<file path="src/rtl/fpu_lane_arb.sv">
// Two-lane round-robin arbiter for a shared FPU with per-op-class latency timing.
// Build option: JX2_FPUARB_FASTMUL_EN shortens MUL latency from 6 to 4 cycles.
//
// state | meaning
// IDLE  | no operation in flight; a valid lane may be granted this cycle
// EXEC  | FPU owned by fpuSel; counter runs down to the done cycle
module fpu_lane_arb (
  input  logic       clock,
  input  logic       reset,
  input  logic [1:0] reqValid,
  input  logic [2:0] reqOpA,
  input  logic [2:0] reqOpB,
  input  logic       flush,
  output logic       fpuStart,
  output logic       fpuSel,
  output logic [2:0] fpuOp,
  output logic [1:0] doneValid,
  output logic [1:0] busyHold
);

  typedef enum logic {IDLE, EXEC} state_t;

  state_t     state, stateNext;
  logic [2:0] count, countNext;
  logic       ptr, ptrNext;
  logic       startNext;
  logic       selNext;
  logic [2:0] opNext;
  logic [1:0] arbReq;
  logic       grantLane;
  logic       done;

  function automatic logic [2:0] opLatency(input logic [2:0] opClass);
    case (opClass)
      3'd0, 3'd1: opLatency = 3'd6;
`ifdef JX2_FPUARB_FASTMUL_EN
      3'd2:       opLatency = 3'd4;
`else
      3'd2:       opLatency = 3'd6;
`endif
      3'd3:       opLatency = 3'd2;
      3'd4:       opLatency = 3'd4;
      default:    opLatency = 3'd1;
    endcase
  endfunction

  always_comb begin
    stateNext = state;
    countNext = count;
    ptrNext   = ptr;
    selNext   = fpuSel;
    opNext    = fpuOp;
    startNext = 1'b0;
    done      = 1'b0;
    arbReq    = 2'b00;
    grantLane = 1'b0;

    case (state)
      IDLE: begin
        if (!flush) arbReq = reqValid;
      end
      EXEC: begin
        if (flush) begin
          stateNext = IDLE;
        end else if (count == 3'd0) begin
          // Completion cycle: the finishing lane is masked so the other can issue back-to-back.
          done      = 1'b1;
          arbReq    = reqValid & ~{fpuSel, ~fpuSel};
          stateNext = IDLE;
        end else begin
          countNext = count - 3'd1;
        end
      end
      default: stateNext = IDLE;
    endcase

    if (arbReq != 2'b00) begin
      grantLane = (arbReq == 2'b11) ? ptr : arbReq[1];
      stateNext = EXEC;
      selNext   = grantLane;
      opNext    = grantLane ? reqOpB : reqOpA;
      countNext = opLatency(opNext) - 3'd1;
      ptrNext   = ~grantLane;
      startNext = 1'b1;
    end
  end

  always_ff @(posedge clock or negedge reset) begin
    if (!reset) begin
      state    <= IDLE;
      count    <= 3'd0;
      ptr      <= 1'b0;
      fpuStart <= 1'b0;
      fpuSel   <= 1'b0;
      fpuOp    <= 3'd0;
    end else begin
      state    <= stateNext;
      count    <= countNext;
      ptr      <= ptrNext;
      fpuStart <= startNext;
      fpuSel   <= selNext;
      fpuOp    <= opNext;
    end
  end

  assign doneValid = {done & fpuSel, done & ~fpuSel};
  assign busyHold  = reqValid & ~doneValid;

endmodule
</file>
<file path="config.mk">
export PLATFORM = ihp-sg13g2
export DESIGN_NAME = fpu_lane_arb
export DESIGN_NICKNAME = d
export VERILOG_FILES = /design/src/rtl/fpu_lane_arb.sv
export SDC_FILE = /design/constraint.sdc
export NUM_CORES = 1
export LEC_CHECK = 0
export BUFFER_PORTS_ARGS = -buffer_cell sg13g2_buf_4
export CELL_PAD_IN_SITES_DETAIL_PLACEMENT = 2
export CELL_PAD_IN_SITES_GLOBAL_PLACEMENT = 2
export CORE_AREA = 20 20 83 86
export CTS_CLUSTER_DIAMETER = 30
export DETAILED_ROUTE_END_ITERATION = 16
export DIE_AREA = 0 0 103 106
export PLACE_DENSITY_LB_ADDON = 0.1
export SYNTH_ARGS = -nofsm -noshare
export SYNTH_HDL_FRONTEND = slang
export SYNTH_SLANG_ARGS = --single-unit
</file>
<file path="constraint.sdc">
create_clock -name clock -period 1.8 [get_ports clock]
set_clock_uncertainty 0.2 [all_clocks]
set_input_delay 0 -clock clock [delete_from_list [all_inputs] [get_ports clock]]
set_output_delay 0 -clock clock [all_outputs]
set_load 0.1 [all_outputs]
</file>
# Yosys cells after proc, flatten, opt, wreduce, memory -nomap -nowiden
# Cells that the tools add are included.
# op_classes
add_sub_neg,2
n_mux,20
reduce_logical,6
eq_ne,7
bitwise,9
# ops
cell,n
$mux 3,6
$mux 1,9
$pmux 3 s3,1
$eq 3x2->1 const B,2
$logic_not 3->1,2
$mux 2,3
$sub 3x1->3 const B,2
$and 2x2->2,2
$ne 2x1->1 const B,2
$not 2->2,2
$pmux 2 s2,1
$reduce_bool 2->1,2
$eq 3x1->1 const B,1
$eq 3x3->1 const B,1
$not 1->1,3
$reduce_and 3->1,1
$reduce_or 3->1,1
$and 1x1->1,2
$eq 2x2->1 const B,1
# totals
input_bits,11
out_inout_bits,9
regBits,10
elab_cells,50

# Longest topological paths before layout
# Gate-level depths: netlist of the first run.
# logic_depth
ltp_word,15
ltp_mapped,6
depth_no_buf,5

# Least setup slack after synthesis of the first run
# Ideal clock, no wire load.
# synth_path
kind,register -> output
startpoint,reg fpuSel
endpoint,out busyHold[0]
path_stages_with_launch,3
arrival_ns,1.812
t_required_ns,1.600
slack_ns,-0.212
cell_sequence,dfrbpq_1 nor2_1 nor2b_1
# synth_via
elab_chain_len,4
# synth_lines
item,line_no,source
from (decl),15,"output logic fpuSel,"
from (signal assigned),101,fpuSel <= selNext;
$not 1->1,106,"assign doneValid = {done & fpuSel, done & ~fpuSel};"
$and 1x1->1,106,
net doneValid[0],17,"output logic [1:0] doneValid,"
$not 2->2,107,assign busyHold = reqValid & ~doneValid;
$and 2x2->2,107,
to (decl),18,output logic [1:0] busyHold
# The timed path passes the listed nets, and every way through them passes these cells.

# Worst setup path in the final report of the first run
# layout_path
startpoint,reg count[0]
endpoint,reg fpuOp[1]
# layout_via
elab_chain_len,7
elab_cells_between_ends,8
cone_classes,eq/ne: 1; mux: 5; reduce/logical: 2
# layout_lines
item,line_no,source
from (decl),24,"logic [2:0] count, countNext;"
from (signal assigned),98,count <= countNext;
$logic_not 3->1 *,65,end else if (count == 3'd0) begin
$mux 2 *,65,
$mux 2 *,63,if (flush) begin
$pmux 2 s2 *,58,case (state)
$eq 2x2->1,78,grantLane = (arbReq == 2'b11) ? ptr : arbReq[1];
$mux 1,78,
$mux 3,81,opNext = grantLane ? reqOpB : reqOpA;
to (signal assigned),102,fpuOp <= opNext;
to (decl),16,"output logic [2:0] fpuOp,"
# Every way passes the cells marked *; elsewhere a longest branch is shown, timed or not.
# A chain may end at the register's enable or synchronous reset.

==> results of run 1 <==
[cell usage after synthesis]
library cell	instances	share of area [%]
nor3_2	1	1.5
dfrbpq_1	10	44
xnor2_1	1	1.3
a21oi_1	5	4.0
nor2b_1	3	2.4
buf_2	1	0.81
and3_1	1	1.1
nand2b_1	1	0.81
nor3_1	1	0.81
nand2_1	5	3.2
or3_2	1	1.3
a21oi_2	1	1.3
mux2_1	9	15
a21o_1	5	5.7
inv_1	4	1.9
a221oi_1	2	2.6
nor2_1	5	3.2
nand3_1	2	1.6
and2_1	1	0.81
o21ai_1	9	7.3
[sequential cells by signal (all words and copies together), names as in the netlist]
signal,count
count,3
ptr,1
fpuOp,3
state,1
fpuStart,1
fpuSel,1
[path summary, 6_finish.rpt]
kind,slack [ns],from,endpoint,cells after the start
worst max-delay path,0.34,count[0]$_DFFE_PN0P_,fpuOp[1]$_DFFE_PN0P_,5
worst min-delay path,0.08,reqValid[1],state$_DFF_PN0_,4
worst max register to register,0.34,count[0]$_DFFE_PN0P_,fpuOp[1]$_DFFE_PN0P_,5
worst min register to register,0.12,ptr$_DFFE_PN0P_,ptr$_DFFE_PN0P_,2
max in group asynchronous,0.96,reset,fpuSel$_DFFE_PN0P_,3
min in group asynchronous,0.19,reset,fpuOp[2]$_DFFE_PN0P_,2
[tightest hold or removal path: stages]
cell and delay [ns]:
buf_4 0.07, o21ai_1 0.06, a21o_1 0.20, o21ai_1 0.06
[layout make-up]
cell class                      instances  area (um^2)  share of cell area [%]
Clock buffer                            3         27.2                    1.73
Inverter                                4         21.8                    1.38
Multi-Input combinational cell         53          604                    38.4
Sequential cell                        10          490                    31.1
Timing Repair Buffer                   29          430                    27.3
[per-stage QoR]
stage | instance area, um^2 | setup WS [ns] | hold slack [ns] | total power [uW] | util, %
after CTS | 1570 | 0.339 | 0.0736 | 1110 | 41.7
final | 1570 | 0.343 | 0.0784 | 1100 | 41.7
after floorplan | 1120 | 0.0362 | -0.103 | 863 | -
after global placement | 1400 | 0.395 | -0.00293 | 1010 | 37.1
after global routing | 1570 | 0.261 | 0.100 | 1160 | 41.7
after detailed placement | 1400 | 0.378 | -0.00101 | 1010 | 37.1
[kinds of logic (layout without fill, tap and decap cells)]
kind of cell,Yosys count,in the layout
compound gates,22,22
simple gates,21,21
flops,10,10
mux,9,9
buf+inv,5,36
xor+xnor,1,1
[routing by layer]
layer / global-route usage (%) / wire, um / vias to the layer above / share of wire, %
Metal1: - / - / 313 / -
Metal2: 10.7 / 1570 / 296 / 54
Metal3: 5.73 / 1310 / 4 / 45
Metal4: 0 / 20 / 0 / 0.69
Metal5: 0 / 0 / - / 0
[report_power, final]
part	internal, uW	total, uW	switching (uW)
registers	438	497	59.2
logic	186	516	331
clock network	33.3	85.6	52.2
[what timing repair did]
item | in CTS | in global routing
hold buffers | 9 | 0
endpoints found under the hold margin | 13 | 0
setup buffers | 0 | 0
endpoints found under the setup margin | 0 | 0
==> impl_metrics.env, run 1 <==
export IMPL_status="finished clean"
export IMPL_synth_compound_area_share_pct=20.9
export IMPL_cp_top_family="simple AND/OR/NAND/NOR gates"
export IMPL_fin_cells=99
export IMPL_final_common_cell="buf_4"
export IMPL_portBuffers=19
export IMPL_drt_iter0_drc=35
export IMPL_synth_xor_area_share_pct=1.29
export IMPL_path_clk_slew_ns=0.06
export IMPL_power_density_nw_per_um2=699
export IMPL_ys_ff_latch=10
export IMPL_slowest_delay_ns=0.24
export IMPL_route_detailed_drc=0
export IMPL_fp_dieH_um=106
export IMPL_netlist_instances=68
export IMPL_setup_tns_ns=0
export IMPL_cp_start_kind="flop"
export IMPL_relSlewSlack_pct=91.4
export IMPL_p_leak_uw=0.144
export IMPL_yosys_warnings=1
export IMPL_most_common_layout_cells="buf_4 (19), dfrbpq_1 (10), o21ai_1 (9), mux2_1 (9), dlygate4sd3_1 (9)"
export IMPL_ios=20
export IMPL_wl_mm=2.89
export IMPL_grt_pass1_vias=700
export IMPL_n_tap_cell=0
export IMPL_hpwl_mm=2.20
export IMPL_crit_arrival_ns=1.32
export IMPL_place_congestion=0.529
export IMPL_rows=16
export IMPL_cts_sinks=10
export IMPL_coreArea_um2=3770
export IMPL_fill_cells=262
export IMPL_drive_above_1_share_pct=26.3
export IMPL_drv_fanout=0
export IMPL_grt_max_degree=8
export IMPL_ir_worst_vdd_mv=1.71
export IMPL_holdCritPathClass="in -> reg"
export IMPL_via_count=613
export IMPL_synth_mux_area_share_pct=14.6
export IMPL_path_cells="nor3_2, nand3_1, a21oi_2, mux2_1, mux2_1"
export IMPL_synthesis_nets=79
export IMPL_finalCriticalPeriod_ns=1.46
export IMPL_grt_pass1_wl_mm=4.54
export IMPL_n_antenna_cell=0
export IMPL_syn_to_final_growth_pct=40.3
export IMPL_cp_num_buf_inv=0
export IMPL_cts_max_path_buffers=2
export IMPL_gr_usage_all_layers_pct=3.92
export IMPL_routed_via_density=6.19
export IMPL_criticalPathCategory="reg -> reg"
export IMPL_cpMostUsedCell="mux2_1"
export IMPL_initial_core_util_pct=29.7
export IMPL_synth_avg_cell_area_um2=16.5
export IMPL_numCtsBuffers=3
export IMPL_cts_resized=0
export IMPL_netlist_area_um2=1120
export IMPL_drv_slew=0
export IMPL_final_antenna_net_count=0
export IMPL_clk_latency_ns=0.17
export IMPL_cp_max_fo=7
export IMPL_antenna_found_initial=0
export IMPL_clock_fmax_mhz=686
export IMPL_yosysSeqAreaShare_pct=43.7
export IMPL_crit_slowest_cell="dfrbpq_1"
export IMPL_tightest_slew_ns=0.217
export IMPL_min_period_over_period_pct=80.9
export IMPL_rsz0062_at_grt="false"
export IMPL_maxCapViolCount=0
export IMPL_cts_root_buf="buf_2"
export IMPL_grt_ovfl_total=0
export IMPL_placed_cells=87
export IMPL_hold_viol_final=0
export IMPL_die_area_um2=10900
export IMPL_cts_tree="done"
export IMPL_cp_end_kind="flop"
export IMPL_synth_comb_area_leader="compound AO/OA/AOI/OAI gates"
export IMPL_routedWlPerCell_um=29.2
export IMPL_yosysUniqueCellTypes=20
export IMPL_firstDrtPassIters=4
export IMPL_die_width_um=103
export IMPL_yosys_area_share_simple_pct=16.8
export IMPL_layout_nets=112
export IMPL_setup_viol=0
export IMPL_worstPathRequired_ns=1.66
export IMPL_htree_levels=1
No activity file was read; power rests on OpenSTA's default activity.
==> inputs of run 2 (changes only) <==
--- a/config.mk
+++ b/config.mk
@@ -5,6 +5,7 @@
 export SDC_FILE = /design/constraint.sdc
 export NUM_CORES = 1
 export LEC_CHECK = 0
+export ABC_AREA = 1
 export BUFFER_PORTS_ARGS = -buffer_cell sg13g2_buf_4
 export CELL_PAD_IN_SITES_DETAIL_PLACEMENT = 2
 export CELL_PAD_IN_SITES_GLOBAL_PLACEMENT = 2
==> constraint.sdc (replaced) <==
create_clock -name clock -period 1.5 [get_ports clock]
set_clock_uncertainty 0.2 [all_clocks]
set_input_delay 0 -clock clock [delete_from_list [all_inputs] [get_ports clock]]
set_output_delay 0 -clock clock [all_outputs]
set_load 0.1 [all_outputs]
==> run 2 against run 1 <==
The flow now finishes with violations (setup timing). First-iteration DRC count up 11%. Flip-flop and latch count unchanged. Non-clock buffer count up 28. Area after synthesis down 3.9%. Largest power group unchanged. Critical path depth up 10. Core utilization up 4.5 points. Wire length up 4.4%. Sequential power up 18%. Sequential share of layout area down 2.8 points. Cell area up 11%. Maximum frequency down 13%. Worst hold slack worse by 0.061 ns.
==> impl_metrics.env, run 2 <==
export IMPL_yosys_top_cells_count="nand2_1 (19), nand3_1 (14), inv_1 (13), dfrbpq_1 (10)"
export IMPL_rows=16
export IMPL_criticalPathCategory="reg -> reg"
export IMPL_finalCriticalPeriod_ns=1.68
export IMPL_synthesis_nets=94
export IMPL_crit_arrival_ns=1.54
export IMPL_cp_num_buf_inv=3
export IMPL_metal2_length_mm=1.78
export IMPL_r2r_start="count[0]$_DFFE_PN0P_"
export IMPL_tightest_slew_ns=0.176
export IMPL_finalHoldWorstSlack_ns=0.0176
export IMPL_netlist_area_leader_share_pct=45.5
export IMPL_synth_most_common_cell="nand2_1"
export IMPL_p_leak_uw=0.133
export IMPL_cts_sinks=10
export IMPL_routed_via_density=4.77
export IMPL_final_antenna_net_count=0
export IMPL_worstPathRequired_ns=1.36
export IMPL_cp_top_family="simple AND/OR/NAND/NOR gates"
export IMPL_largestRegisters="count: 3 flops, fpuOp: 3 flops"
export IMPL_maxCapViolCount=0
export IMPL_path_clk_slew_ns=0.06
export IMPL_path_cells="nor2_2, nand3_1, buf_1, nand2_2, nand3_1, buf_2, nand3_1, nand2_2, buf_2, nand3_1, nand3_1, nand2b_2, nand2_2, nand2_1, nand2_1"
export IMPL_yosys_top_cells_area="dfrbpq_1 (45%), nand2_1 (13%), nand3_1 (12%)"
export IMPL_place_ws_ns=-0.159
export IMPL_wl_metal3_mm=1.22
export IMPL_cts_root_buf="buf_2"
export IMPL_relSlewSlack_pct=93.0
export IMPL_numCtsBuffers=3
export IMPL_netlist_area_um2=1080
export IMPL_drive_above_1_share_pct=35.7
export IMPL_grt_pass1_wl_mm=4.95
export IMPL_ios=20
export IMPL_yosys_warnings=1
export IMPL_synth_avg_cell_area_um2=13.0
export IMPL_n_antenna_cell=0
export IMPL_slowest_delay_ns=0.20
export IMPL_route_detailed_drc=0
export IMPL_n_tap_cell=0
export IMPL_ys_ff_latch=10
export IMPL_startpoint="count[0]$_DFFE_PN0P_"
export IMPL_cp_num_cells=15
export IMPL_crit_end="count[0]$_DFFE_PN0P_"
export IMPL_final_util_pct=46.2
export IMPL_hold_viol_final=0
export IMPL_drt_iter0_drc=39
export IMPL_cp_start_kind="flop"
export IMPL_layout_nets=155
export IMPL_antenna_found_initial=0
export IMPL_min_period_over_period_pct=112
export IMPL_grt_pass1_vias=771
export IMPL_yosysUniqueCellTypes=16
export IMPL_hpwl_mm=2.37
export IMPL_status="finished with violations"
export IMPL_synthFlopType="dfrbpq_1"
export IMPL_place_congestion=0.484
export IMPL_rsz0062_at_grt="true"
export IMPL_worst_r2r_setup_slack_ns=-0.18
export IMPL_r2r_end="count[0]$_DFFE_PN0P_"
export IMPL_gr_usage_all_layers_pct=4.28
export IMPL_wl_mm=3.02
export IMPL_cpMostUsedCell="nand3_1"
export IMPL_coreArea_um2=3770
export IMPL_setup_viol=4
export IMPL_fin_ws_ns=-0.180
export IMPL_holdCritPathClass="in -> reg"
export IMPL_syn_to_final_growth_pct=61.8
export IMPL_portBuffers=19
export IMPL_via_count=682
export IMPL_yosysSeqAreaShare_pct=45.5
export IMPL_cts_max_path_buffers=2
export IMPL_synth_top_area_cell="dfrbpq_1"
export IMPL_cp_max_fo=5
export IMPL_final_common_cell="buf_1"
export IMPL_power_density_nw_per_um2=906
export IMPL_routedWlPerCell_um=21.1
export IMPL_cp_end_kind="flop"
export IMPL_die_width_um=103
export IMPL_most_common_layout_cells="buf_1 (33), buf_4 (17), nand3_1 (14)"
export IMPL_clock_fmax_mhz=595
export IMPL_initial_core_util_pct=28.6
export IMPL_die_area_um2=10900
export IMPL_firstDrtPassIters=3
export IMPL_wl_metal4_um=24
export IMPL_drv_slew=0
export IMPL_r2r_cells=15
export IMPL_htree_levels=1
export IMPL_ir_worst_vdd_mv=5.99
export IMPL_drv_fanout=0
export IMPL_cts_tree="done"
export IMPL_violations="setup timing"
export IMPL_crit_slowest_cell="dfrbpq_2"
export IMPL_grt_ovfl_total=0
export IMPL_fp_dieH_um=106
export IMPL_netlist_instances=83
export IMPL_grt_max_degree=8
export IMPL_highest_layer="Metal4"
export IMPL_clk_latency_ns=0.16
-- run 2: cell families after synthesis --
| logic type | synth area share, % |
|---|---|
| and+or+nand+nor | 38.6 |
| buffers and inverters | 7.91 |
| DFF | 45.5 |
| AOI/OAI and AO/OA | 8.08 |
-- run 2: area by class of cell --
type	instances	area, um^2
Clock buffer	4	34.5
Timing Repair Buffer	57	588
Fill cell	272	2030
Multi-Input combinational cell	58	546
Inverter	14	81.6
Sequential cell	10	494
-- run 2: worst min-delay path, stage by stage --
cell	delay [ns]
buf_4	0.06
nand3_1	0.05
nand2_2	0.10
buf_1	0.13
-- run 2: metrics by stage --
| stage | instance area (um^2) | TNS, ns | power [uW] | std cells |
|---|---|---|---|---|
| after floorplan | 1090 | -0.415 | 1090 | 83 |
| after global placement | 1550 | -0.261 | 1360 | 127 |
| after detailed placement | 1550 | -0.507 | 1390 | 127 |
| after CTS | 1750 | -0.721 | 1580 | 148 |
| after global routing | 1740 | -1.15 | 1690 | 143 |
| final | 1740 | -0.672 | 1580 | 143 |
-- run 2: worst min path at each step --
stage / slack, ns / depth (start not counted) / start / to
floorplan: -0.10 / 0 / reset / count[0]$_DFFE_PN0P_
global route: 0.05 / 4 / reqValid[0] / fpuStart$_DFF_PN0_
CTS: 0.01 / 6 / reqValid[1] / fpuSel$_DFFE_PN0P_
detailed placement: 0.0007 / 1 / reset / fpuOp[2]$_DFFE_PN0P_
global placement: -0.001 / 1 / reset / fpuOp[2]$_DFFE_PN0P_
finish: 0.02 / 4 / reqValid[0] / fpuStart$_DFF_PN0_
-- run 2: power breakdown --
group	internal [uW]	switching, uW
clock network	47.3	60.0
registers	538	46.7
logic	326	562
total	912	669
-- run 2: repair_timing --
action,in CTS,in global routing
setup buffers,16,4
hold buffers,1,0
endpoints found under the hold margin,4,0
endpoints found under the setup margin,4,7
pin swaps,7,7
resized for setup,8,9
-- run 2: metal layers --
metal | up-vias | GRT usage [%]
Metal5 | - | 0
Metal4 | 0 | 0
Metal3 | 4 | 5.92
Metal2 | 291 | 12.1
Metal1 | 387 | -
==> inputs of run 3 (changes only) <==
--- a/config.mk
+++ b/config.mk
@@ -13,7 +13,7 @@
 export CTS_CLUSTER_DIAMETER = 30
 export DETAILED_ROUTE_END_ITERATION = 16
 export DIE_AREA = 0 0 103 106
-export PLACE_DENSITY_LB_ADDON = 0.1
+export PLACE_DENSITY = 0.71
 export SYNTH_ARGS = -nofsm -noshare
 export SYNTH_HDL_FRONTEND = slang
 export SYNTH_SLANG_ARGS = --single-unit
==> run 3 against run 2 <==
Worst setup slack got worse by 0.060 ns. The flow still finishes with violations (setup timing). Die area unchanged. Critical path type unchanged. Power decreased by 1.2%. First-iteration DRC count is 69% lower. Clock power about the same.
==> impl_metrics.env, run 3 (synthesized netlist as in run 2, its figures left out) <==
export IMPL_drt_iter0_drc=12
export IMPL_hold_path_end="fpuSel$_DFFE_PN0P_"
export IMPL_grt_ovfl_total=0
export IMPL_r2r_end="count[2]$_DFFE_PN0P_"
export IMPL_firstDrtPassIters=3
export IMPL_portBuffers=19
export IMPL_p_leak_uw=0.135
export IMPL_fp_dieH_um=106
export IMPL_violations="setup timing"
export IMPL_gr_usage_all_layers_pct=4.37
export IMPL_cts_max_path_buffers=2
export IMPL_most_common_layout_cells="buf_1 (31), buf_4 (19), nand3_1 (14)"
export IMPL_fin_ws_ns=-0.240
export IMPL_antenna_found_initial=0
export IMPL_cp_top_family="simple AND/OR/NAND/NOR gates"
export IMPL_drv_fanout=0
export IMPL_die_width_um=103
export IMPL_drive_above_1_share_pct=33.3
export IMPL_grt_max_degree=7
export IMPL_worst_r2r_setup_slack_ns=-0.24
export IMPL_wl_mm=3.13
export IMPL_holdCritPathClass="in -> reg"
export IMPL_status="finished with violations"
export IMPL_die_area_um2=10900
export IMPL_n_tap_cell=0
export IMPL_clk_latency_ns=0.16
export IMPL_r2r_cells=13
export IMPL_numCtsBuffers=3
export IMPL_setup_viol=4
export IMPL_place_ws_ns=-0.183
export IMPL_clock_fmax_mhz=575
export IMPL_holdPathStages=6
export IMPL_final_antenna_net_count=0
export IMPL_layout_nets=153
export IMPL_placed_cells=126
export IMPL_drv_slew=0
export IMPL_coreArea_um2=3770
export IMPL_crit_arrival_ns=1.59
export IMPL_ios=20
export IMPL_routed_via_density=5.11
export IMPL_crit_slowest_cell="dfrbpq_2"
export IMPL_rows=16
export IMPL_relSlewSlack_pct=92.5
export IMPL_fin_cells=141
export IMPL_worstPathRequired_ns=1.35
export IMPL_slowest_delay_ns=0.20
export IMPL_initial_core_util_pct=28.6
export IMPL_min_period_over_period_pct=116
export IMPL_path_cells="nor2_2, nand3_1, a21oi_2, nand2_2, o21ai_1, buf_1, nand2_2, nand2_2, nand3_1, buf_2, buf_1, nand2b_1, nand2_1"
export IMPL_r2r_start="count[0]$_DFFE_PN0P_"
export IMPL_cp_start_kind="flop"
export IMPL_hold_viol_final=0
export IMPL_power_density_nw_per_um2=908
export IMPL_maxCapViolCount=0
export IMPL_tightest_slew_ns=0.187
export IMPL_rsz0062_at_grt="true"
export IMPL_ir_worst_vdd_mv=4.49
export IMPL_min_from="reqValid[1]"
export IMPL_cts_tree="done"
export IMPL_route_detailed_drc=0
export IMPL_cp_max_fo=5
export IMPL_cpMostUsedCell="nand2_2"
export IMPL_via_count=720
export IMPL_criticalPathCategory="reg -> reg"
export IMPL_place_congestion=0.483
export IMPL_htree_levels=1
export IMPL_largestRegisters="count: 3 flops, fpuOp: 3 flops"
export IMPL_cp_num_buf_inv=3
export IMPL_path_clk_slew_ns=0.06
export IMPL_routedWlPerCell_um=22.2
export IMPL_cts_sinks=10
export IMPL_grt_pass1_vias=830
export IMPL_hpwl_mm=2.45
export IMPL_cp_end_kind="flop"
export IMPL_finalCriticalPeriod_ns=1.74
export IMPL_n_antenna_cell=0
export IMPL_syn_to_final_growth_pct=59.6
export IMPL_cts_root_buf="buf_2"
export IMPL_grt_pass1_wl_mm=5.22
export IMPL_final_common_cell="buf_1"
[run 3: cell types whose count changed in the layout (fill, tap and decap cells not counted)]
| cell | change |
|---|---|
| buf_1 | -2 |
| buf_2 | -2 |
| buf_4 | +2 |
| buf_8 | -2 |
| dlygate4sd3_1 | +2 |
| inv_1 | +1 |
| inv_2 | -1 |
| nor2b_1 | +1 |
| nor2b_2 | -1 |
[run 3: worst max path at each step]
stage               depth (start not counted)                   end                  from  slack [ns]
floorplan                                  13  count[1]$_DFFE_PN0P_    fpuSel$_DFFE_PN0P_       -0.12
global placement                           11  count[1]$_DFFE_PN0P_  count[0]$_DFFE_PN0P_       -0.14
detailed placement                         12  count[0]$_DFFE_PN0P_  count[0]$_DFFE_PN0P_       -0.18
CTS                                        13  count[0]$_DFFE_PN0P_  count[2]$_DFFE_PN0P_       -0.13
global route                               13  count[2]$_DFFE_PN0P_  count[0]$_DFFE_PN0P_       -0.38
finish                                     13  count[2]$_DFFE_PN0P_  count[0]$_DFFE_PN0P_       -0.24
[run 3: through the flow]
stage          instance area, um^2  power, uW  util, %  setup TNS [ns]  hold slack [ns]
4_1_cts                       1690       1540     44.7          -0.458          0.00288
3_5_place_dp                  1540       1380     40.9          -0.626         -0.00199
2_1_floorplan                 1090       1090        -          -0.415           -0.103
5_1_grt                       1720       1670     45.6           -1.63           0.0352
3_3_place_gp                  1540       1360     40.9          -0.436         -0.00339
6_report                      1720       1560     45.6          -0.799           0.0147
[run 3: area by class of cell]
type,instances,area (um^2)
Fill cell,265,2050
Inverter,14,79.8
Clock buffer,4,34.5
Timing Repair Buffer,55,570
Sequential cell,10,494
Multi-Input combinational cell,58,543
[run 3: worst register-to-register path, stage by stage (launching register included)]
cell and delay (ns):
dfrbpq_2 0.20, nor2_2 0.07, nand3_1 0.11, a21oi_2 0.13, nand2_2 0.11, o21ai_1 0.19
buf_1 0.12, nand2_2 0.06, nand2_2 0.03, nand3_1 0.12, buf_2 0.12, buf_1 0.07
nand2b_1 0.04, nand2_1 0.05
[run 3: report_power, final]
group	internal (uW)	switching [uW]
logic	308	561
clock network	47.4	60.8
registers	538	46.6
total	893	668
[run 3: per-layer routing]
layer	GRT usage (%)	up-vias	wire length (um)
Metal5	0	-	0
Metal4	0	0	7
Metal3	6.68	2	1320
Metal2	11.5	332	1810
Metal1	-	386	-
[run 3: timing repair]
action | 4_1_cts | 5_1_grt
hold buffers | 3 | 0
endpoints found under the setup margin | 4 | 4
hold endpoints to repair | 6 | 0
pin swaps | 12 | 4
gates resized for setup | 7 | 4
setup buffers | 5 | 3
